--- src/rtl/coherence_bus_ctrl_if.sv ---
// Cache/RAM side bundle of the two-core coherence bus controller.
// Controller uses the slave modport; caches and RAM model the master.
interface coherence_bus_ctrl_if;
  logic [1:0]       iREN;
  logic [1:0][31:0] iaddr;
  logic [1:0]       iwait;
  logic [31:0]      iload;
  logic [1:0]       dREN;
  logic [1:0]       dWEN;
  logic [1:0][31:0] daddr;
  logic [1:0][31:0] dstore;
  logic [1:0]       dwait;
  logic [1:0][31:0] dload;
  logic [1:0]       cctrans;
  logic [1:0]       ccwrite;
  logic [1:0]       ccwait;
  logic [1:0]       ccinv;
  logic [1:0][31:0] ccsnoopaddr;
  logic             ramREN;
  logic             ramWEN;
  logic [31:0]      ramaddr;
  logic [31:0]      ramstore;
  logic [31:0]      ramload;
  logic             ramwait;

  modport slave (
    input  iREN, iaddr, dREN, dWEN, daddr, dstore,
    input  cctrans, ccwrite, ramload, ramwait,
    output iwait, iload, dwait, dload,
    output ccwait, ccinv, ccsnoopaddr,
    output ramREN, ramWEN, ramaddr, ramstore
  );

  modport master (
    output iREN, iaddr, dREN, dWEN, daddr, dstore,
    output cctrans, ccwrite, ramload, ramwait,
    input  iwait, iload, dwait, dload,
    input  ccwait, ccinv, ccsnoopaddr,
    input  ramREN, ramWEN, ramaddr, ramstore
  );
endinterface

--- src/rtl/coherence_bus_ctrl.sv ---
// Two-core coherence/memory controller: arbitration, snoop, c2c, RAM.
// Optional counters snoop_cnt/c2c_cnt/wb_cnt under macro COH_STATS_EN.
module coherence_bus_ctrl #(
  parameter int   SNOOP_LAT = 2,
  parameter logic RR_INIT   = 1'b0
) (
  input  logic        CLK,
  input  logic        RST,
  coherence_bus_ctrl_if.slave bus
`ifdef COH_STATS_EN
  ,
  output logic [31:0] snoop_cnt,
  output logic [31:0] c2c_cnt,
  output logic [31:0] wb_cnt
`endif
);

  typedef enum logic [3:0] {
    IDLE,
    IFETCH,
    WB0,
    WB1,
    SNOOP,
    C2C0,
    C2C1,
    LD0,
    LD1
  } state_t;

  state_t      state;
  state_t      nstate;
  logic        g;
  logic        ng;
  logic        p;
  logic        rr;
  logic [2:0]  cnt;
  logic [31:0] snp_addr;
  logic        snp_inv;
  logic [1:0]  wb_req;
  logic        last;

  // Tie goes to the round-robin core, otherwise the lone requester.
  function automatic logic pick(
    input logic [1:0] req,
    input logic       pri
  );
    if (&req) return pri;
    return req[1];
  endfunction

  assign p      = ~g;
  assign wb_req = bus.dWEN & ~bus.cctrans;
  assign last   = (cnt == 3'(SNOOP_LAT - 1));

  // State, grant, priority and snoop-latch registers.
  always_ff @(posedge CLK) begin
    if (RST) begin
      state    <= IDLE;
      g        <= 1'b0;
      rr       <= RR_INIT;
      cnt      <= 3'd0;
      snp_addr <= 32'd0;
      snp_inv  <= 1'b0;
    end else begin
      state <= nstate;
      g     <= ng;
      if (state != IDLE && nstate == IDLE)
        rr <= ~g;
      if (state == SNOOP)
        cnt <= cnt + 3'd1;
      else
        cnt <= 3'd0;
      if (state == IDLE && nstate == SNOOP) begin
        snp_addr <= bus.daddr[ng];
        snp_inv  <= bus.ccwrite[ng];
      end
    end
  end

  // Next-state decode and all bus outputs for the current state.
  always_comb begin
    nstate          = state;
    ng              = g;
    bus.iwait       = bus.iREN;
    bus.dwait       = bus.dREN | bus.dWEN;
    bus.iload       = 32'd0;
    bus.dload       = '0;
    bus.ccwait      = 2'b00;
    bus.ccinv       = 2'b00;
    bus.ccsnoopaddr = '0;
    bus.ramREN      = 1'b0;
    bus.ramWEN      = 1'b0;
    bus.ramaddr     = 32'd0;
    bus.ramstore    = 32'd0;
    case (state)
      IDLE: begin
        if (|wb_req) begin
          ng     = pick(wb_req, rr);
          nstate = WB0;
        end else if (|bus.cctrans) begin
          ng     = pick(bus.cctrans, rr);
          nstate = SNOOP;
        end else if (|bus.iREN) begin
          ng     = pick(bus.iREN, rr);
          nstate = IFETCH;
        end
      end
      IFETCH: begin
        bus.ramREN   = 1'b1;
        bus.ramaddr  = bus.iaddr[g];
        bus.iload    = bus.ramload;
        bus.iwait[g] = bus.ramwait;
        if (!bus.ramwait)
          nstate = IDLE;
      end
      WB0, WB1: begin
        bus.ramWEN   = 1'b1;
        bus.ramaddr  = bus.daddr[g];
        bus.ramstore = bus.dstore[g];
        bus.dwait[g] = bus.ramwait;
        if (!bus.ramwait)
          nstate = (state == WB0) ? WB1 : IDLE;
      end
      SNOOP: begin
        bus.ccwait[p]      = 1'b1;
        bus.ccsnoopaddr[p] = snp_addr;
        bus.ccinv[p]       = snp_inv;
        if (last) begin
          if (bus.ccwrite[p]) begin
            nstate = C2C0;
          end else if (bus.dREN[g]) begin
            nstate = LD0;
          end else begin
            nstate       = IDLE;
            bus.dwait[g] = 1'b0;
          end
        end
      end
      C2C0, C2C1: begin
        bus.ccwait[p] = 1'b1;
        bus.ramWEN    = 1'b1;
        bus.ramaddr   = bus.daddr[p];
        bus.ramstore  = bus.dstore[p];
        bus.dload[g]  = bus.dstore[p];
        bus.dwait[p]  = bus.ramwait;
        bus.dwait[g]  = bus.ramwait;
        if (!bus.ramwait)
          nstate = (state == C2C0) ? C2C1 : IDLE;
      end
      LD0, LD1: begin
        bus.ramREN   = 1'b1;
        bus.ramaddr  = bus.daddr[g];
        bus.dload[g] = bus.ramload;
        bus.dwait[g] = bus.ramwait;
        if (!bus.ramwait)
          nstate = (state == LD0) ? LD1 : IDLE;
      end
      default: nstate = IDLE;
    endcase
  end

`ifdef COH_STATS_EN
  // Event counters: snoop entries, completed c2c lines, completed writebacks.
  always_ff @(posedge CLK) begin
    if (RST) begin
      snoop_cnt <= 32'd0;
      c2c_cnt   <= 32'd0;
      wb_cnt    <= 32'd0;
    end else begin
      if (state == IDLE && nstate == SNOOP)
        snoop_cnt <= snoop_cnt + 32'd1;
      if (state == C2C1 && !bus.ramwait)
        c2c_cnt <= c2c_cnt + 32'd1;
      if (state == WB1 && !bus.ramwait)
        wb_cnt <= wb_cnt + 32'd1;
    end
  end
`endif

endmodule

--- src/flat_wrapper.sv ---
// flat-port wrapper written by rule: the top's interface ports become plain ports
module coherence_bus_ctrl_flat 
#(
  parameter int   SNOOP_LAT = 2,
  parameter logic RR_INIT   = 1'b0
)
  (CLK, RST, bus_iREN, bus_iaddr, bus_dREN, bus_dWEN, bus_daddr, bus_dstore, bus_cctrans, bus_ccwrite, bus_ramload, bus_ramwait, bus_iwait, bus_iload, bus_dwait, bus_dload, bus_ccwait, bus_ccinv, bus_ccsnoopaddr, bus_ramREN, bus_ramWEN, bus_ramaddr, bus_ramstore);
  coherence_bus_ctrl_if bus_i ();
  input  logic CLK;
  input  logic RST;
  input wire logic [$bits(bus_i.iREN)-1:0] bus_iREN;
  input wire logic [$bits(bus_i.iaddr)-1:0] bus_iaddr;
  input wire logic [$bits(bus_i.dREN)-1:0] bus_dREN;
  input wire logic [$bits(bus_i.dWEN)-1:0] bus_dWEN;
  input wire logic [$bits(bus_i.daddr)-1:0] bus_daddr;
  input wire logic [$bits(bus_i.dstore)-1:0] bus_dstore;
  input wire logic [$bits(bus_i.cctrans)-1:0] bus_cctrans;
  input wire logic [$bits(bus_i.ccwrite)-1:0] bus_ccwrite;
  input wire logic [$bits(bus_i.ramload)-1:0] bus_ramload;
  input wire logic [$bits(bus_i.ramwait)-1:0] bus_ramwait;
  output wire logic [$bits(bus_i.iwait)-1:0] bus_iwait;
  output wire logic [$bits(bus_i.iload)-1:0] bus_iload;
  output wire logic [$bits(bus_i.dwait)-1:0] bus_dwait;
  output wire logic [$bits(bus_i.dload)-1:0] bus_dload;
  output wire logic [$bits(bus_i.ccwait)-1:0] bus_ccwait;
  output wire logic [$bits(bus_i.ccinv)-1:0] bus_ccinv;
  output wire logic [$bits(bus_i.ccsnoopaddr)-1:0] bus_ccsnoopaddr;
  output wire logic [$bits(bus_i.ramREN)-1:0] bus_ramREN;
  output wire logic [$bits(bus_i.ramWEN)-1:0] bus_ramWEN;
  output wire logic [$bits(bus_i.ramaddr)-1:0] bus_ramaddr;
  output wire logic [$bits(bus_i.ramstore)-1:0] bus_ramstore;
  assign bus_i.iREN = bus_iREN;
  assign bus_i.iaddr = bus_iaddr;
  assign bus_i.dREN = bus_dREN;
  assign bus_i.dWEN = bus_dWEN;
  assign bus_i.daddr = bus_daddr;
  assign bus_i.dstore = bus_dstore;
  assign bus_i.cctrans = bus_cctrans;
  assign bus_i.ccwrite = bus_ccwrite;
  assign bus_i.ramload = bus_ramload;
  assign bus_i.ramwait = bus_ramwait;
  assign bus_iwait = bus_i.iwait;
  assign bus_iload = bus_i.iload;
  assign bus_dwait = bus_i.dwait;
  assign bus_dload = bus_i.dload;
  assign bus_ccwait = bus_i.ccwait;
  assign bus_ccinv = bus_i.ccinv;
  assign bus_ccsnoopaddr = bus_i.ccsnoopaddr;
  assign bus_ramREN = bus_i.ramREN;
  assign bus_ramWEN = bus_i.ramWEN;
  assign bus_ramaddr = bus_i.ramaddr;
  assign bus_ramstore = bus_i.ramstore;
  coherence_bus_ctrl #(.SNOOP_LAT(SNOOP_LAT), .RR_INIT(RR_INIT)) u_core (.CLK(CLK), .RST(RST), .bus(bus_i));
endmodule
--- config.mk ---
export PLATFORM = asap7
export DESIGN_NAME = coherence_bus_ctrl_flat
export DESIGN_NICKNAME = d
export VERILOG_FILES = /design/src/rtl/coherence_bus_ctrl_if.sv /design/src/rtl/coherence_bus_ctrl.sv /design/src/flat_wrapper.sv
export SDC_FILE = /design/constraint.sdc
export NUM_CORES = 1
export LEC_CHECK = 0
export ABC_AREA = 1
export BUFFER_PORTS_ARGS = -buffer_cell BUFx2_ASAP7_75t_R
export CORE_MARGIN = 1
export CORE_UTILIZATION = 46
export CORNER = BC
export CTS_CLUSTER_SIZE = 28
export DETAILED_ROUTE_END_ITERATION = 7
export PLACE_DENSITY = 0.84
export SLEW_MARGIN = 15
export SYNTH_ARGS = -nofsm -noshare
export SYNTH_HDL_FRONTEND = slang
export SYNTH_SLANG_ARGS = --single-unit
--- constraint.sdc ---
# times in ps, capacitances in fF
create_clock -name CLK -period 520 [get_ports CLK]
set_input_delay 104 -clock CLK [delete_from_list [all_inputs] [get_ports CLK]]
set_output_delay 104 -clock CLK [all_outputs]
set_load 1 [all_outputs]
--- asap7_excerpts/config.mk ---
# Excerpt of asap7/config.mk
# The design's config.mk overrides what is set with ?=.
export DONT_USE_CELLS          = *x1p*_ASAP7* *xp*_ASAP7*
export DONT_USE_CELLS          += SDF* ICG*
export IO_PLACER_H             ?= M4
export IO_PLACER_V             ?= M5
export PLACE_DENSITY ?= 0.60
export MIN_ROUTING_LAYER       ?= M2
export MIN_CLK_ROUTING_LAYER   ?= M4
export MAX_ROUTING_LAYER       ?= M7
--- asap7_excerpts/tech.lef ---
# Excerpt of asap7/lef/asap7_tech_1x_201209.lef
LAYER M2
  TYPE ROUTING ;
  DIRECTION HORIZONTAL ;
  WIDTH 0.018 ;
  PITCH 0.045 0.036 ;
END M2
LAYER M3
  TYPE ROUTING ;
  DIRECTION VERTICAL ;
  PITCH 0.036 ;
  WIDTH 0.018 ;
END M3
LAYER M4
  TYPE ROUTING ;
  DIRECTION HORIZONTAL ;
  PITCH 0.048 ;
  WIDTH 0.024 ;
END M4
LAYER M5
  TYPE ROUTING ;
  DIRECTION VERTICAL ;
  PITCH 0.048 ;
  WIDTH 0.024 ;
END M5
LAYER M6
  TYPE ROUTING ;
  DIRECTION HORIZONTAL ;
  PITCH 0.064 ;
  WIDTH 0.032 ;
END M6
LAYER M7
  TYPE ROUTING ;
  DIRECTION VERTICAL ;
  PITCH 0.064 ;
  WIDTH 0.032 ;
  TYPE ROUTING ;
  DIRECTION VERTICAL ;
END M7
# Excerpt of asap7/lef/asap7sc7p5t_28_R_1x_220121a.lef
SITE asap7sc7p5t
  CLASS CORE ;
  SIZE 0.054 BY 0.270 ;
END asap7sc7p5t
--- asap7_excerpts/setRC.tcl ---
# Excerpt of asap7/setRC.tcl
# Resistance in kohm and capacitance in fF, per um of wire. Final timing uses extracted values instead.
set_layer_rc -layer M2 -resistance 4.62311E-02 -capacitance 1.84542E-01
set_layer_rc -layer M3 -resistance 3.63251E-02 -capacitance 1.53955E-01
set_layer_rc -layer M4 -resistance 2.03083E-02 -capacitance 1.89434E-01
set_layer_rc -layer M5 -resistance 1.93005E-02 -capacitance 1.71593E-01
set_layer_rc -layer M6 -resistance 1.18619E-02 -capacitance 1.76146E-01
set_layer_rc -layer M7 -resistance 1.25311E-02 -capacitance 1.47030E-01
set_wire_rc -signal -resistance 3.23151E-02 -capacitance 1.73323E-01
set_wire_rc -clock -resistance 5.13971E-02 -capacitance 1.44549E-01
--- asap7_excerpts/cells.lib ---
/* Parts of the Liberty data used for synthesis and timing (excerpt, values as in the source).
   Cells: for some kinds of gate, the type with the most instances after synthesis of run 1. Some
   cells of the worst setup path after synthesis of run 1 are included. Delay tables are given for
   some arcs of that path. All files have the units and conditions of the first. Other cells,
   attributes and tables are omitted. */
/* asap7/lib/NLDM/asap7sc7p5t_AO_RVT_FF_nldm_211120.lib.gz */
library (asap7sc7p5t_AO_RVT_FF_nldm_211120) {
  delay_model : table_lookup;
  capacitive_load_unit (1,ff);
  leakage_power_unit : "1pW";
  time_unit : "1ps";
  voltage_unit : "1V";
  nom_temperature : 0;
  nom_voltage : 0.77;
  operating_conditions (PVT_0P77V_0C) {
    process : 1;
    temperature : 0;
    voltage : 0.77;
  }
  cell (AO21x1_ASAP7_75t_R) {
    area : 0.08748;
    leakage_power () {
      value : 82.0151;
    }
    pin (Y) {
      direction : output;
      function : "(A1 * A2) + (B)";
    }
    pin (A1) {
      direction : input;
      capacitance : 0.620008;
    }
    pin (A2) {
      direction : input;
      capacitance : 0.634173;
    }
    pin (B) {
      direction : input;
      capacitance : 0.634463;
    }
  }
}
/* asap7/lib/NLDM/asap7sc7p5t_INVBUF_RVT_FF_nldm_220122.lib.gz */
library (asap7sc7p5t_INVBUF_RVT_FF_nldm_211120) {
  lu_table_template (delay_template_7x7_x1) {
    variable_1 : input_net_transition;
    variable_2 : total_output_net_capacitance;
  }
  cell (BUFx2_ASAP7_75t_R) {
    area : 0.0729;
    leakage_power () {
      value : 86.9786;
    }
    pin (Y) {
      direction : output;
      function : "A";
    }
    pin (A) {
      direction : input;
      capacitance : 0.577042;
    }
  }
  cell (INVx4_ASAP7_75t_R) {
    area : 0.08748;
    pin (Y) {
      direction : output;
      function : "!A";
      timing () {
        related_pin : "A";
        timing_sense : negative_unate;
        timing_type : combinational;
        cell_rise (delay_template_7x7_x1) {
          index_1 ("5, 10, 20, 40, 80, 160, 320");
          index_2 ("2.88, 5.76, 11.52, 23.04, 46.08, 92.16, 184.32");
          values ( \
            "4.96715, 6.92982, 10.8259, 18.5034, 33.8293, 64.4853, 125.813", \
            "6.37304, 8.66203, 12.5825, 20.2706, 35.6585, 66.3182, 127.541", \
            "8.36715, 11.3592, 15.9754, 23.7326, 39.1023, 69.7476, 131.038", \
            "11.0882, 15.041, 21.2557, 30.6438, 46.227, 76.6859, 138.175", \
            "14.8616, 20.26, 28.5078, 41.0482, 59.808, 90.3756, 151.454", \
            "20.4777, 27.5281, 38.6794, 55.2706, 80.6182, 118.057, 180.04", \
            "28.8855, 38.342, 52.9133, 75.3849, 109.397, 159.118, 234.231" \
          );
        }
      }
    }
    pin (A) {
      direction : input;
      capacitance : 2.5933;
    }
  }
}
/* asap7/lib/NLDM/asap7sc7p5t_OA_RVT_FF_nldm_211120.lib.gz */
library (asap7sc7p5t_OA_RVT_FF_nldm_211120) {
  lu_table_template (delay_template_7x7_x1) {
    variable_1 : input_net_transition;
    variable_2 : total_output_net_capacitance;
  }
  cell (OA21x2_ASAP7_75t_R) {
    area : 0.10206;
    pin (Y) {
      direction : output;
      function : "(A1 * B) + (A2 * B)";
      timing () {
        related_pin : "A1";
        timing_sense : positive_unate;
        timing_type : combinational;
        cell_rise (delay_template_7x7_x1) {
          index_1 ("5, 10, 20, 40, 80, 160, 320");
          index_2 ("1.44, 2.88, 5.76, 11.52, 23.04, 46.08, 92.16");
          values ( \
            "15.7801, 18.3333, 22.7067, 30.6648, 46.0091, 76.4574, 137.218", \
            "17.2546, 19.8084, 24.1784, 32.1385, 47.4927, 77.9388, 138.706", \
            "20.0816, 22.6091, 26.9702, 34.9336, 50.287, 80.7305, 141.501", \
            "24.225, 26.8158, 31.2289, 39.2793, 54.6635, 85.1009, 145.87", \
            "29.7245, 32.3504, 36.7253, 44.8101, 60.2376, 90.7811, 151.581", \
            "36.7667, 39.6099, 44.1351, 52.1451, 67.4722, 97.9856, 158.933", \
            "45.6464, 48.9037, 53.8097, 61.9531, 77.3175, 107.738, 168.625" \
          );
        }
      }
    }
    pin (A1) {
      direction : input;
      capacitance : 0.618357;
    }
    pin (A2) {
      direction : input;
      capacitance : 0.64849;
    }
    pin (B) {
      direction : input;
      capacitance : 0.636321;
    }
  }
}
/* asap7/lib/NLDM/asap7sc7p5t_SIMPLE_RVT_FF_nldm_211120.lib.gz */
library (asap7sc7p5t_SIMPLE_RVT_FF_nldm_250407) {
  lu_table_template (delay_template_7x7) {
    variable_1 : input_net_transition;
    variable_2 : total_output_net_capacitance;
  }
  cell (AND2x2_ASAP7_75t_R) {
    area : 0.08748;
    cell_leakage_power : 91.3895;
    leakage_power () {
      value : 91.3895;
    }
    pin (Y) {
      direction : output;
      function : "(A * B)";
    }
    pin (A) {
      direction : input;
      capacitance : 0.565527;
    }
    pin (B) {
      direction : input;
      capacitance : 0.577011;
    }
  }
  cell (NAND2x1_ASAP7_75t_R) {
    area : 0.08748;
    cell_leakage_power : 73.0228;
    leakage_power () {
      value : 73.0228;
    }
    pin (Y) {
      direction : output;
      function : "(!A) + (!B)";
    }
    pin (A) {
      direction : input;
      capacitance : 1.07898;
    }
    pin (B) {
      direction : input;
      capacitance : 1.08055;
    }
  }
  cell (NAND2x2_ASAP7_75t_R) {
    area : 0.1458;
    pin (Y) {
      direction : output;
      function : "(!A) + (!B)";
      timing () {
        related_pin : "B";
        timing_sense : negative_unate;
        timing_type : combinational;
        cell_fall (delay_template_7x7) {
          index_1 ("5, 10, 20, 40, 80, 160, 320");
          index_2 ("1.44, 2.88, 5.76, 11.52, 23.04, 46.08, 92.16");
          values ( \
            "5.19586, 6.74077, 9.7204, 15.5943, 27.2733, 50.5912, 97.2108", \
            "6.33679, 8.18775, 11.2237, 17.1119, 28.8092, 52.1383, 98.758", \
            "7.66387, 10.1078, 13.9841, 20.1783, 31.9038, 55.2383, 101.869", \
            "9.16517, 12.4305, 17.5801, 25.558, 38.0818, 61.4642, 108.167", \
            "10.6479, 14.888, 21.7986, 32.4248, 48.6971, 73.8867, 120.57", \
            "11.4928, 17.1735, 26.2761, 40.5253, 62.1803, 94.8745, 145.462", \
            "10.3385, 17.9382, 30.049, 48.7805, 77.8976, 121.511, 187.362" \
          );
        }
      }
    }
    pin (A) {
      direction : input;
      capacitance : 2.09909;
    }
    pin (B) {
      direction : input;
      capacitance : 2.22176;
    }
  }
  cell (NOR2x1_ASAP7_75t_R) {
    area : 0.08748;
    cell_leakage_power : 45.8729;
    leakage_power () {
      value : 45.8729;
    }
    pin (Y) {
      direction : output;
      function : "(!A * !B)";
    }
    pin (A) {
      direction : input;
      capacitance : 1.08944;
    }
    pin (B) {
      direction : input;
      capacitance : 1.10419;
    }
  }
}
## After elaboration in Yosys (flattened, before gate mapping)

Cells that the tools add are included.

- Output and inout port bits: 234
- Input port bits: 237
- Register bits: 42
- Word-level logic and storage cells: 134

- Bitwise operators: 11
- Add/sub/neg operators: 1
- Reduce and logical (&&, ||, !) cells: 21
- Muxes and demuxes: 80
- $lt $le $gt $ge: 5
- Equal/unequal tests: 10

Operators with widths:

| operator | count |
|---|---|
| two-way mux 32 bit | 15 |
| bitwise AND 64 bit | 3 |
| one-hot mux 64 bit (2 select lines) | 1 |
| one-hot mux 32 bit (3 select lines) | 1 |
| demux 32 bit (select 1 bit) | 2 |
| two-way mux 64 bit | 1 |
| one-hot mux 32 bit (2 select lines) | 1 |
| two-way mux 4 bit | 10 |
| two-way mux 1 bit | 32 |
| one-hot mux 4 bit (6 select lines) | 1 |
| equality test 4 x 3 -> 1 bit (second input constant) | 5 |
| two-way mux 2 bit | 7 |
| OR reduction 2 bit | 7 |
| bitwise mux 2 bit | 4 |
| equality test 4 x 2 -> 1 bit (second input constant) | 2 |
| zero test 4 bit | 2 |
| OR reduction 4 bit | 2 |
| bitwise AND 2 bit | 3 |
| less-than comparator 1 x 2 -> 1 bit (second input constant) | 3 |
| two-way mux 3 bit | 2 |
| one-hot mux 2 bit (3 select lines) | 1 |
| AND reduction 2 bit | 3 |
| OR reduction 3 bit | 2 |
| equality test 4 x 1 -> 1 bit (second input constant) | 1 |
| 10 further kinds | 17 |

## Depth between registers and ports, before layout

Gate-level depths: netlist of run 1.

- Word-level depth: 13
- Depth in mapped cells: 12
- Depth with buffers taken out: 11

## Least setup slack after synthesis of run 1

OpenSTA, ideal clock, no wires.

- Kind: reg-to-output
- From: register u_core.state[3]
- To: output port bus_ramaddr[10]
- Path slack: 196.9 ps
- Cell stages (with the launch flop): 10
- Arrival: 219.1 ps
- Buffers on the path: 1
- Path through: DFFHQNx1 -> INVx1 -> NOR2x1 -> NAND2x2 -> NAND2x2 -> OA21x2 -> NOR2x2 -> INVx4 -> BUFx4f -> AO221x1

- Word-level cells in the longest chain between the ends: 3

RTL lines:

| what | line | RTL |
|---|---|---|
| start, declared | coherence_bus_ctrl.sv:30 | `state_t state;` |
| start signal, assigned | coherence_bus_ctrl.sv:65 | `state <= nstate;` |
| equality test 4 x 2 -> 1 bit, or another cell as far along | coherence_bus_ctrl.sv:95 | `case (state)` |
| OR reduction 4 bit (no source line) or OR reduction 2 bit (tied branches) | - |  |
| one-hot mux 32 bit (3 select lines) (*) | coherence_bus_ctrl.sv:95 |  |
| end, declared | flat_wrapper.sv:30 | `output wire logic [$bits(bus_i.ramaddr)-1:0] bus_ramaddr;` |

Mark *: on every way between the ends. The rest lies on a longest branch, timed or not.

## Final worst setup path of run 1

- From: register u_core.state[1]
- To: output port bus_dload[38]

- Word-level cells in the longest chain between the ends: 3

RTL lines:

| what | line | RTL |
|---|---|---|
| equality test 4 bit or equality test 4 x 3 -> 1 bit (tied branches) | coherence_bus_ctrl.sv:95 |  |
| OR reduction 2 bit | coherence_bus_ctrl.sv:95 |  |
| one-hot mux 64 bit (2 select lines) (*) | coherence_bus_ctrl.sv:95 |  |
| end, declared | flat_wrapper.sv:24 | `output wire logic [$bits(bus_i.dload)-1:0] bus_dload;` |

Marks and branches as above.

## Cells and area after synthesis of run 1, for the excerpt's cell types

Instances and area:

| library cell | count | area (µm²) |
|---|---|---|
| NOR2x1 | 175 | 15.309 |
| AO21x1 | 145 | 12.685 |
| AND2x2 | 104 | 9.098 |
| NAND2x1 | 72 | 6.299 |
| BUFx2 | 66 | 4.811 |
| OA21x2 | 40 | 4.082 |
| NAND2x2 | 6 | 0.875 |
| INVx4 | 1 | 0.087 |
| types not in the excerpt (17) | 321 | 41.203 |
| all cells | 930 | 94.449 |

## Slew, load and delay along the worst setup path after synthesis of run 1

OpenSTA, ideal clock, no wires.

- Kind: reg-to-output
- Launch clock arrival: 0.0 ps

Arcs:

| library cell | arc | transitions | slew at the input (ps) | load capacitance (fF) | cell delay (ps) | arrival at the output (ps) |
|---|---|---|---|---|---|---|
| DFFHQNx1 | CLK -> QN | rise -> rise | 0.0 | 5.48 | 49.2 | 49.2 |
| INVx1 | A -> Y | rise -> fall | 40.4 | 2.18 | 16.0 | 65.2 |
| NOR2x1 | B -> Y | fall -> rise | 19.8 | 5.60 | 23.4 | 88.6 |
| NAND2x2 | B -> Y | rise -> fall | 38.1 | 6.25 | 17.9 | 106.5 |
| NAND2x2 | A -> Y | fall -> rise | 23.9 | 5.93 | 20.2 | 126.7 |
| OA21x2 | A1 -> Y | rise -> rise | 25.7 | 3.91 | 25.4 | 152.0 |
| NOR2x2 | B -> Y | rise -> fall | 16.6 | 7.00 | 16.2 | 168.2 |
| INVx4 | A -> Y | fall -> rise | 23.4 | 6.08 | 12.3 | 180.5 |
| BUFx4f | A -> Y | rise -> rise | 15.0 | 4.87 | 16.8 | 197.3 |
| AO221x1 | A2 -> Y | rise -> rise | 10.6 | 1.00 | 21.8 | 219.1 |

- Arrival: 219.1 ps
- Data required time: 416.0 ps
- Path slack: 196.9 ps

==> flow_summary_export.csv, run 1 <==
group,metric,value,unit
clock_network,path_clk_slew,22,ps
route,dr.pass1.iters,6,
clock_network,cts_root_buf,"BUFx4",
yosys,yosysTopAreaCell,"NOR2x1",
placed_design,port_buffers,470,
clock_network,ctsResizeCount,0,
worst_setup_path,required,416,ps
sta,whs,52.0,ps
worst_setup_path,worstPathMaxFanout,35,
worst_setup_path,cpMaxStageDelayCell,"DFFHQNx1",
yosys,syn_inst,930,
clock_network,postCtsHoldBufs,0,
yosys,ys.flop_type,"DFFHQNx1",
floorplanning,dieWidth,16.3,um
worst_setup_path,path_common_cell,"NAND2x1",
sta,min_period,473,ps
clock_network,cts_setup_buffers,0,
run,maxCapViolCount,0,
sta,slew_headroom,0.393,
floorplanning,die_area,267,sq um
final_layout,areaGrowthSynthToFinish,35.1,%
floorplanning,start_util,0.472,
final_layout,seq_area,12.3,sq um
yosys,synthesis.nets,1167,
final_layout,fill_cells,1147,
worst_setup_path,crit_buf_inv,2,
worst_setup_path,worstSetupStartpointType,"flop",
floorplanning,num_rows,52,
placed_design,dpl-instance-area,127,sq um
worst_setup_path,max_stage_delay,64,ps
final_layout,fin_util,0.638,
placed_design,placed_cells,1436,
worst_setup_path,critPathArrivalTime,369,ps
route,drtAntennaViolNets,0,
sta,worst_slew_pin_slew,194,ps
clock_network,numCtsBuffers,5,
final_layout,final_common_cell,"BUFx2",
yosys,synthArstFlopShare,0,
sta,timing.setup.tns,0,ps
worst_setup_path,reg2reg_depth,9,
clock_network,clk_latency,45,ps
clock_network,ctsHtreeMaxLevel,2,
route,drtIter0Drc,344,
yosys,synth_top_area_share,0.162,
yosys,ys_types,25,
power_and_ir_drop,max-vdd-ir-drop,2690,uV
final_layout,final_cell_mix,"BUFx2 (470), NOR2x1 (175), AO21x1 (145), AND2x2 (104), NAND2x1 (72)",
floorplanning,ios,471,
worst_setup_path,crit_chain,"NOR2x1 -> NOR2x2 -> NAND2x1 -> NAND2x1 -> NAND2x1 -> BUFx3 -> NOR2x1 -> BUFx2",
route,viasPerCell,7.40,
route,vias,10679,
global_route,overflow,0,
yosys,ys_seq_elements,42,
sta,rsz0062_at_grt,"no",
final_layout,multiInputGateArea,72.8,sq um
yosys,netlist_top_cells_area,"NOR2x1 (16%), AO21x1 (13%), DFFHQNx1 (13%)",
final_layout,fin_nets,1576,
global_route,grt_pass1_vias,9948,
final_layout,fin_area,128,sq um
route,drc_errors,0,
power_and_ir_drop,p_leak,79.3,nW
worst_setup_path,critical_path.top_delay_family,"simple AND/OR/NAND/NOR gates",
clock_network,clockBufferDepth,2,
sta,fin_crit_sh,0.909,
sta,hold_violations,0,
yosys,yosysWarnings,1,
worst_setup_path,end_kind,"output port",
global_route,grt_max_degree,76,
route,routed_wirelength,3600,um
placed_design,dpl.hpwl,2910,um
final_layout,drive_gt1_frac,0.487,
sta,setup_viol,0,
floorplanning,core_area,200,sq um
worst_hold_path,min_path_type,"flop to flop",
final_layout,n_antenna_cell,0,
worst_hold_path,hold_depth,2,
run_status,outcome,"complete, no violations",
yosys,yosysSeqAreaShare,0.130,
route,wl_per_cell,2.50,um
sta,slew_violations,0,
yosys,postSynthAreaPerCell,0.102,sq um
sta,fin_skew,3.90,ps
sta,fmax,2.11,GHz
yosys,syn_area,94.4,sq um
power_and_ir_drop,p_per_area,6800,mW/mm^2
placed_design,gp_congestion,0.632,
final_layout,fin_cells,1444,
worst_setup_path,crit_type,"flop to output port",
worst_setup_path,critical_path_cell_count,8,
global_route,grt_pass1_wl,5230,um
floorplanning,die_y,16.3,um
global_route,grt_usage,0.154,
clock_network,cts.sinks,42,
clock_network,cts_tree,"built",
## area by class of cell
cell class,instances,share of cell area
Sequential cell,42,0.0961
Multi-Input combinational cell,738,0.571
Timing Repair Buffer,483,0.279
Clock buffer,5,0.00400
Tap cell,104,0.0238
Inverter,69,0.0247
Clock inverter,3,0.00194
## power by group
group	internal, W	leakage, nW	switching (W)
Combinational	0.000279	71.9	0.000328
Clock	0.0000269	0.560	0.0000478
Sequential	0.000157	6.85	0.0000284
Total	0.000463	79.3	0.000404
## cell families after synthesis
logic type / after synthesis / synth area share
xor gates and xnor gates: 1 / 0.00170
and+or+nand+nor: 370 / 0.353
AOI/OAI and AO/OA: 367 / 0.416
DFF: 42 / 0.130
buffers and inverters: 150 / 0.0991
## state kept, by name (all words and copies together) (netlist names)
register / count
u_core.snp_addr: 32
u_core.state: 4
u_core.cnt: 3
u_core.g: 1
u_core.rr: 1
u_core.snp_inv: 1
## final timing paths
path | slack [ps] | to | startpoint
max | 47 | bus_dload[38] | u_core.state[1]$_SDFF_PP0_
min | 52 | u_core.snp_addr[15]$_SDFFE_PP0P_ | u_core.snp_addr[15]$_SDFFE_PP0P_
max reg2reg | 152 | u_core.snp_addr[4]$_SDFFE_PP0P_ | u_core.state[1]$_SDFF_PP0_
min reg2reg | 52 | u_core.snp_addr[15]$_SDFFE_PP0P_ | u_core.snp_addr[15]$_SDFFE_PP0P_
## cell usage after synthesis (6+ instances only)
master,instances
NOR2x1,175
AO21x1,145
AND2x2,104
NAND2x1,72
BUFx2,66
INVx1,63
OAI21x1,48
DFFHQNx1,42
AOI21x1,41
OA21x2,40
AO221x1,32
AO32x1,32
AO22x1,28
BUFx3,12
NAND2x2,6
## metrics by stage
step / setup WS [ps] / power (W)
5_1_grt: 43.7 / 0.000893
3_5_place_dp: 114 / 0.000790
4_1_cts: 62.2 / 0.000862
6_report: 47.2 / 0.000867
3_3_place_gp: 119 / 0.000786
2_1_floorplan: 197 / 0.000647
## metal layers
layer	GRT usage	wire [um]
M2	0.305	1040
M3	0.304	1600
M4	0.0928	729
M6	0	0
M7	0	4
M5	0.0543	230
## worst register-to-register path, delay by kind of cell (launching register included)
family | cells | stage delay (ps)
AOI/OAI and AO/OA | 2 | 54
and+or+nand+nor | 4 | 112
DFF | 1 | 64
buffers and inverters | 3 | 130
(Power assumes the default switching activity.)
==> run 2, diff against run 1 <==
--- a/config.mk
+++ b/config.mk
@@ -6,7 +6,7 @@
 export NUM_CORES = 1
 export LEC_CHECK = 0
 export ABC_AREA = 1
-export BUFFER_PORTS_ARGS = -buffer_cell BUFx2_ASAP7_75t_R
+export BUFFER_PORTS_ARGS = -buffer_cell BUFx4_ASAP7_75t_R
 export CORE_MARGIN = 1
 export CORE_UTILIZATION = 46
 export CORNER = BC
==> flow_summary_export.csv, run 2 (synthesis results as in run 1) <==
group,metric,value,unit
sta,slew_headroom,0.415,
sta,fmax,2.18,GHz
floorplanning,core_area,200,sq um
sta,fin_skew,3.09,ps
sta,worst_slew_pin_slew,187,ps
floorplanning,die_y,16.3,um
final_layout,fill_cells,1194,
run_status,outcome,"complete, no violations",
final_layout,fin_cells,1449,
sta,fin_crit_sh,0.883,
worst_setup_path,path_common_cell,"NOR2x1",
worst_setup_path,worstSetupStartpointType,"flop",
final_layout,areaGrowthSynthToFinish,50.8,%
route,drtIter0Drc,249,
clock_network,ctsHtreeMaxLevel,2,
placed_design,gp_congestion,0.643,
floorplanning,dieWidth,16.3,um
final_layout,drive_gt1_frac,0.488,
sta,min_period,459,ps
route,wl_per_cell,2.67,um
clock_network,clockBufferDepth,2,
global_route,grt_pass1_wl,5640,um
sta,hold_violations,0,
floorplanning,num_rows,52,
placed_design,post-place-ws,116,ps
worst_setup_path,required,416,ps
final_layout,seq_area,12.3,sq um
placed_design,placed_cells,1441,
final_layout,largest_reg_flops,32,
global_route,grt_usage,0.169,
clock_network,clk_latency,44,ps
run,maxCapViolCount,0,
worst_hold_path,min_path_type,"flop to flop",
clock_network,numCtsBuffers,5,
route,viasPerCell,7.41,
final_layout,final_cell_mix,"BUFx4 (475), NOR2x1 (175), AO21x1 (145), AND2x2 (104), NAND2x1 (72)",
clock_network,cts.sinks,42,
sta,setup_ws,60.8,ps
route,dr.pass1.iters,4,
sta,setup_viol,0,
clock_network,cts_root_buf,"BUFx4",
power_and_ir_drop,max-vdd-ir-drop,2910,uV
route,vias,10744,
worst_setup_path,crit_chain,"NOR2x1 -> INVx1 -> NOR2x1 -> NOR2x1 -> NAND2x1 -> NAND2x1 -> BUFx6f -> NOR2x1 -> BUFx4",
global_route,grt_max_degree,68,
floorplanning,die_area,267,sq um
final_layout,fin_util,0.711,
global_route,grt_pass1_vias,10013,
final_layout,biggestRegsByFlops,"u_core.snp_addr (32), u_core.state (4), u_core.cnt (3)",
clock_network,cts_setup_buffers,0,
clock_network,postCtsHoldBufs,0,
final_layout,final_common_cell,"BUFx4",
worst_setup_path,crit_type,"flop to output port",
floorplanning,ios,471,
sta,timing.setup.tns,0,ps
power_and_ir_drop,p_leak,96.9,nW
route,routed_wirelength,3870,um
route,drc_errors,0,
route,drtAntennaViolNets,0,
sta,rsz0062_at_grt,"no",
clock_network,path_clk_slew,21,ps
worst_setup_path,max_stage_delay,66,ps
final_layout,multiInputGateArea,72.8,sq um
sta,slew_violations,0,
placed_design,dpl.hpwl,3140,um
placed_design,port_buffers,470,
final_layout,n_antenna_cell,0,
final_layout,fin_nets,1581,
final_layout,regMostFlops,"u_core.snp_addr",
worst_setup_path,worstPathMaxFanout,13,
worst_setup_path,critPathArrivalTime,355,ps
worst_setup_path,end_kind,"output port",
clock_network,cts_tree,"built",
clock_network,ctsResizeCount,0,
global_route,overflow,0,
worst_setup_path,cpMaxStageDelayCell,"DFFHQNx1",
floorplanning,start_util,0.472,
power_and_ir_drop,p_per_area,6860,mW/mm^2
==> run 2: changes by cell type in the layout (fill, tap and decap cells not counted), sizes merged <==
cell	delta
BUF	+7
INV	-2
==> run 2: layer usage <==
metal | routed length (um) | global-route usage | vias up | part of all wire
M1 | - | - | 4002 | -
M2 | 1160 | 0.330 | 5489 | 0.30
M3 | 1740 | 0.332 | 1021 | 0.45
M4 | 727 | 0.114 | 232 | 0.19
M5 | 235 | 0.0542 | 0 | 0.061
M6 | 0 | 0 | 0 | 0
M7 | 0 | 0 | - | 0
==> run 2: cell type report <==
class,instances,share of cell area
inverters,69,0.0221
well taps,104,0.0213
repair buffers,488,0.349
clock inverters,1,0.000512
flip-flops and latches,42,0.0861
clock buffers,7,0.00973
multi-input cells,738,0.512
==> run 2: report_power, final <==
part	switching (W)	leakage, nW	internal (W)
Clock	0.0000479	1.34	0.0000751
Sequential	0.0000346	6.85	0.000157
Combinational	0.000322	88.7	0.000340
Total	0.000404	96.9	0.000572
==> run 2: per-stage QoR <==
step / hold WS (ps) / total power, W / cell area (sq um)
4_1_cts: 51.7 / 0.000974 / 142
6_report: 51.9 / 0.000976 / 142
3_3_place_gp: 51.2 / 0.000850 / 141
2_1_floorplan: 50.1 / 0.000647 / 94.4
3_5_place_dp: 51.4 / 0.000854 / 141
5_1_grt: 53.5 / 0.00100 / 142
==> run 2: path summary, 6_finish.rpt <==
| path | from | endpoint | slack [ps] | cells after the start |
|---|---|---|---|---|
| setup / recovery | u_core.state[1]$_SDFF_PP0_ | bus_dload[2] | 61 | 9 |
| hold / removal | u_core.snp_addr[26]$_SDFFE_PP0P_ | u_core.snp_addr[26]$_SDFFE_PP0P_ | 52 | 2 |
| setup reg to reg | u_core.state[1]$_SDFF_PP0_ | u_core.snp_addr[22]$_SDFFE_PP0P_ | 152 | 9 |
| hold reg to reg | u_core.snp_addr[26]$_SDFFE_PP0P_ | u_core.snp_addr[26]$_SDFFE_PP0P_ | 52 | 2 |
==> run 2: critical path: cells and delay by family, from the launching register on <==
family | cells | cell delay (ps)
buffers and inverters | 3 | 76
and+or+nand+nor | 6 | 155
DFF | 1 | 66
==> run 3, diff against run 2 <==
--- a/config.mk
+++ b/config.mk
@@ -12,7 +12,7 @@
 export CORNER = BC
 export CTS_CLUSTER_SIZE = 28
 export DETAILED_ROUTE_END_ITERATION = 7
-export PLACE_DENSITY = 0.84
+export PLACE_DENSITY = 0.95
 export SLEW_MARGIN = 15
 export SYNTH_ARGS = -nofsm -noshare
 export SYNTH_HDL_FRONTEND = slang
==> flow_summary_export.csv, run 3 (synthesis results as in run 1) <==
group,metric,value,unit
run_status,outcome,"complete, no violations",
final_layout,largest_reg_flops,32,
worst_setup_path,reg2reg_from,"u_core.state[1]$_SDFF_PP0_",
global_route,grt_usage,0.162,
final_layout,biggestRegsByFlops,"u_core.snp_addr (32), u_core.state (4), u_core.cnt (3)",
sta,fmax,2.19,GHz
worst_setup_path,cpMaxStageDelayCell,"DFFHQNx1",
power_and_ir_drop,p_leak,96.3,nW
floorplanning,num_rows,52,
route,drc_errors,0,
power_and_ir_drop,max-vdd-ir-drop,2660,uV
floorplanning,ios,471,
route,vias,10745,
global_route,overflow,0,
placed_design,dpl.hpwl,3040,um
worst_hold_path,min_path_type,"flop to flop",
final_layout,final_cell_mix,"BUFx4 (475), NOR2x1 (175), AO21x1 (145), AND2x2 (104), NAND2x1 (72)",
worst_setup_path,max_stage_delay,65,ps
route,drtIter0Drc,325,
floorplanning,die_y,16.3,um
clock_network,numCtsBuffers,5,
sta,fin_crit_sh,0.880,
sta,fin_skew,3.67,ps
worst_setup_path,worstSetupStartpointType,"flop",
worst_setup_path,critPathArrivalTime,354,ps
final_layout,final_common_cell,"BUFx4",
worst_setup_path,crit_buf_inv,2,
power_and_ir_drop,fin_total_pwr,0.000980,W
placed_design,port_buffers,470,
sta,hold_violations,0,
worst_setup_path,critPathLaunch,"u_core.state[1]$_SDFF_PP0_",
sta,min_period,458,ps
power_and_ir_drop,p_per_area,6880,mW/mm^2
sta,slew_violations,0,
worst_setup_path,required,416,ps
route,wl_per_cell,2.59,um
floorplanning,dieWidth,16.3,um
run,maxCapViolCount,0,
route,drtAntennaViolNets,0,
final_layout,fin_util,0.711,
clock_network,path_clk_slew,23,ps
worst_setup_path,crit_chain,"NOR2x1 -> NOR2x2 -> NAND2x1 -> NOR2x1 -> NOR2x2 -> INVx4 -> AO221x1 -> BUFx4",
clock_network,cts_root_buf,"BUFx4",
floorplanning,start_util,0.472,
worst_setup_path,end_kind,"output port",
final_layout,fin_nets,1579,
final_layout,fill_cells,1052,
route,dr.pass1.iters,4,
worst_setup_path,crit_type,"flop to output port",
clock_network,cts_tree,"built",
clock_network,cts.sinks,42,
floorplanning,die_area,267,sq um
global_route,grt_max_degree,68,
global_route,grt_pass1_wl,5490,um
final_layout,drive_gt1_frac,0.488,
worst_hold_path,min-delay-start,"u_core.snp_addr[4]$_SDFFE_PP0P_",
floorplanning,core_area,200,sq um
worst_setup_path,worstPathMaxFanout,35,
clock_network,postCtsHoldBufs,0,
clock_network,ctsResizeCount,0,
sta,rsz0062_at_grt,"no",
worst_setup_path,critical_path.top_delay_family,"simple AND/OR/NAND/NOR gates",
final_layout,regMostFlops,"u_core.snp_addr",
final_layout,areaGrowthSynthToFinish,50.7,%
clock_network,ctsHtreeMaxLevel,2,
sta,setup_viol,0,
clock_network,cts_setup_buffers,0,
sta,slew_headroom,0.413,
sta,timing.setup.tns,0,ps
sta,worst_slew_pin_slew,188,ps
clock_network,clockBufferDepth,2,
final_layout,n_antenna_cell,0,
clock_network,clk_latency,45,ps
global_route,grt_pass1_vias,9971,
worst_setup_path,r2r_slack,157,ps
route,routed_wirelength,3750,um
placed_design,gp_congestion,0.622,
route,viasPerCell,7.43,
run 3: changes by cell type in the layout (fill, tap and decap cells not counted):
cell / delta
INVx3: -1
BUFx6f: -2
CKINVDCx5p33: +1
run 3: where the power goes:
group	switching [W]	total (W)	internal (W)
registers	0.0000342	0.000192	0.000157
clock network	0.0000504	0.000126	0.0000760
logic	0.000322	0.000662	0.000339
total	0.000407	0.000980	0.000572
run 3: path summary, 6_finish.rpt:
check,endpoint,cells past startpoint
max,bus_ramaddr[2],8
min,u_core.snp_addr[4]$_SDFFE_PP0P_,2
max reg2reg,u_core.snp_addr[27]$_SDFFE_PP0P_,9
min reg2reg,u_core.snp_addr[4]$_SDFFE_PP0P_,2
run 3: tightest hold or removal path, delay by kind of cell (launching register included):
| kind | cells | cell delay, ps |
|---|---|---|
| flip-flops | 1 | 43 |
| AO/OA/AOI/OAI | 2 | 22 |
run 3: layer usage:
layer | wire length (um) | global-route usage | vias to the layer above
M4 | 731 | 0.109 | 228
M3 | 1720 | 0.329 | 1042
M1 | - | - | 3998
M7 | 0 | 0 | -
M2 | 1090 | 0.311 | 5473
M5 | 201 | 0.0432 | 4
M6 | 0 | 0 | 0
run 3: area by class of cell:
class,count,area (sq um),share of cell area
well taps,104,3.03,0.0213
clock inverters,1,0.321,0.00225
inverters,69,3.15,0.0221
flip-flops and latches,42,12.3,0.0861
repair buffers,486,49.4,0.347
clock buffers,7,1.39,0.00973
multi-input cells,738,72.8,0.512
run 3: stage by stage:
stage                     std cells  worst slack [ps]  hold slack [ps]  cell area, sq um
after detailed placement       1439               122             51.7               141
after floorplan                 930               197             50.1              94.4
after global placement         1439               125             51.2               141
after global routing           1447              49.9             53.7               142
final                          1447              62.4             52.4               142
after CTS                      1447              67.6             52.0               142
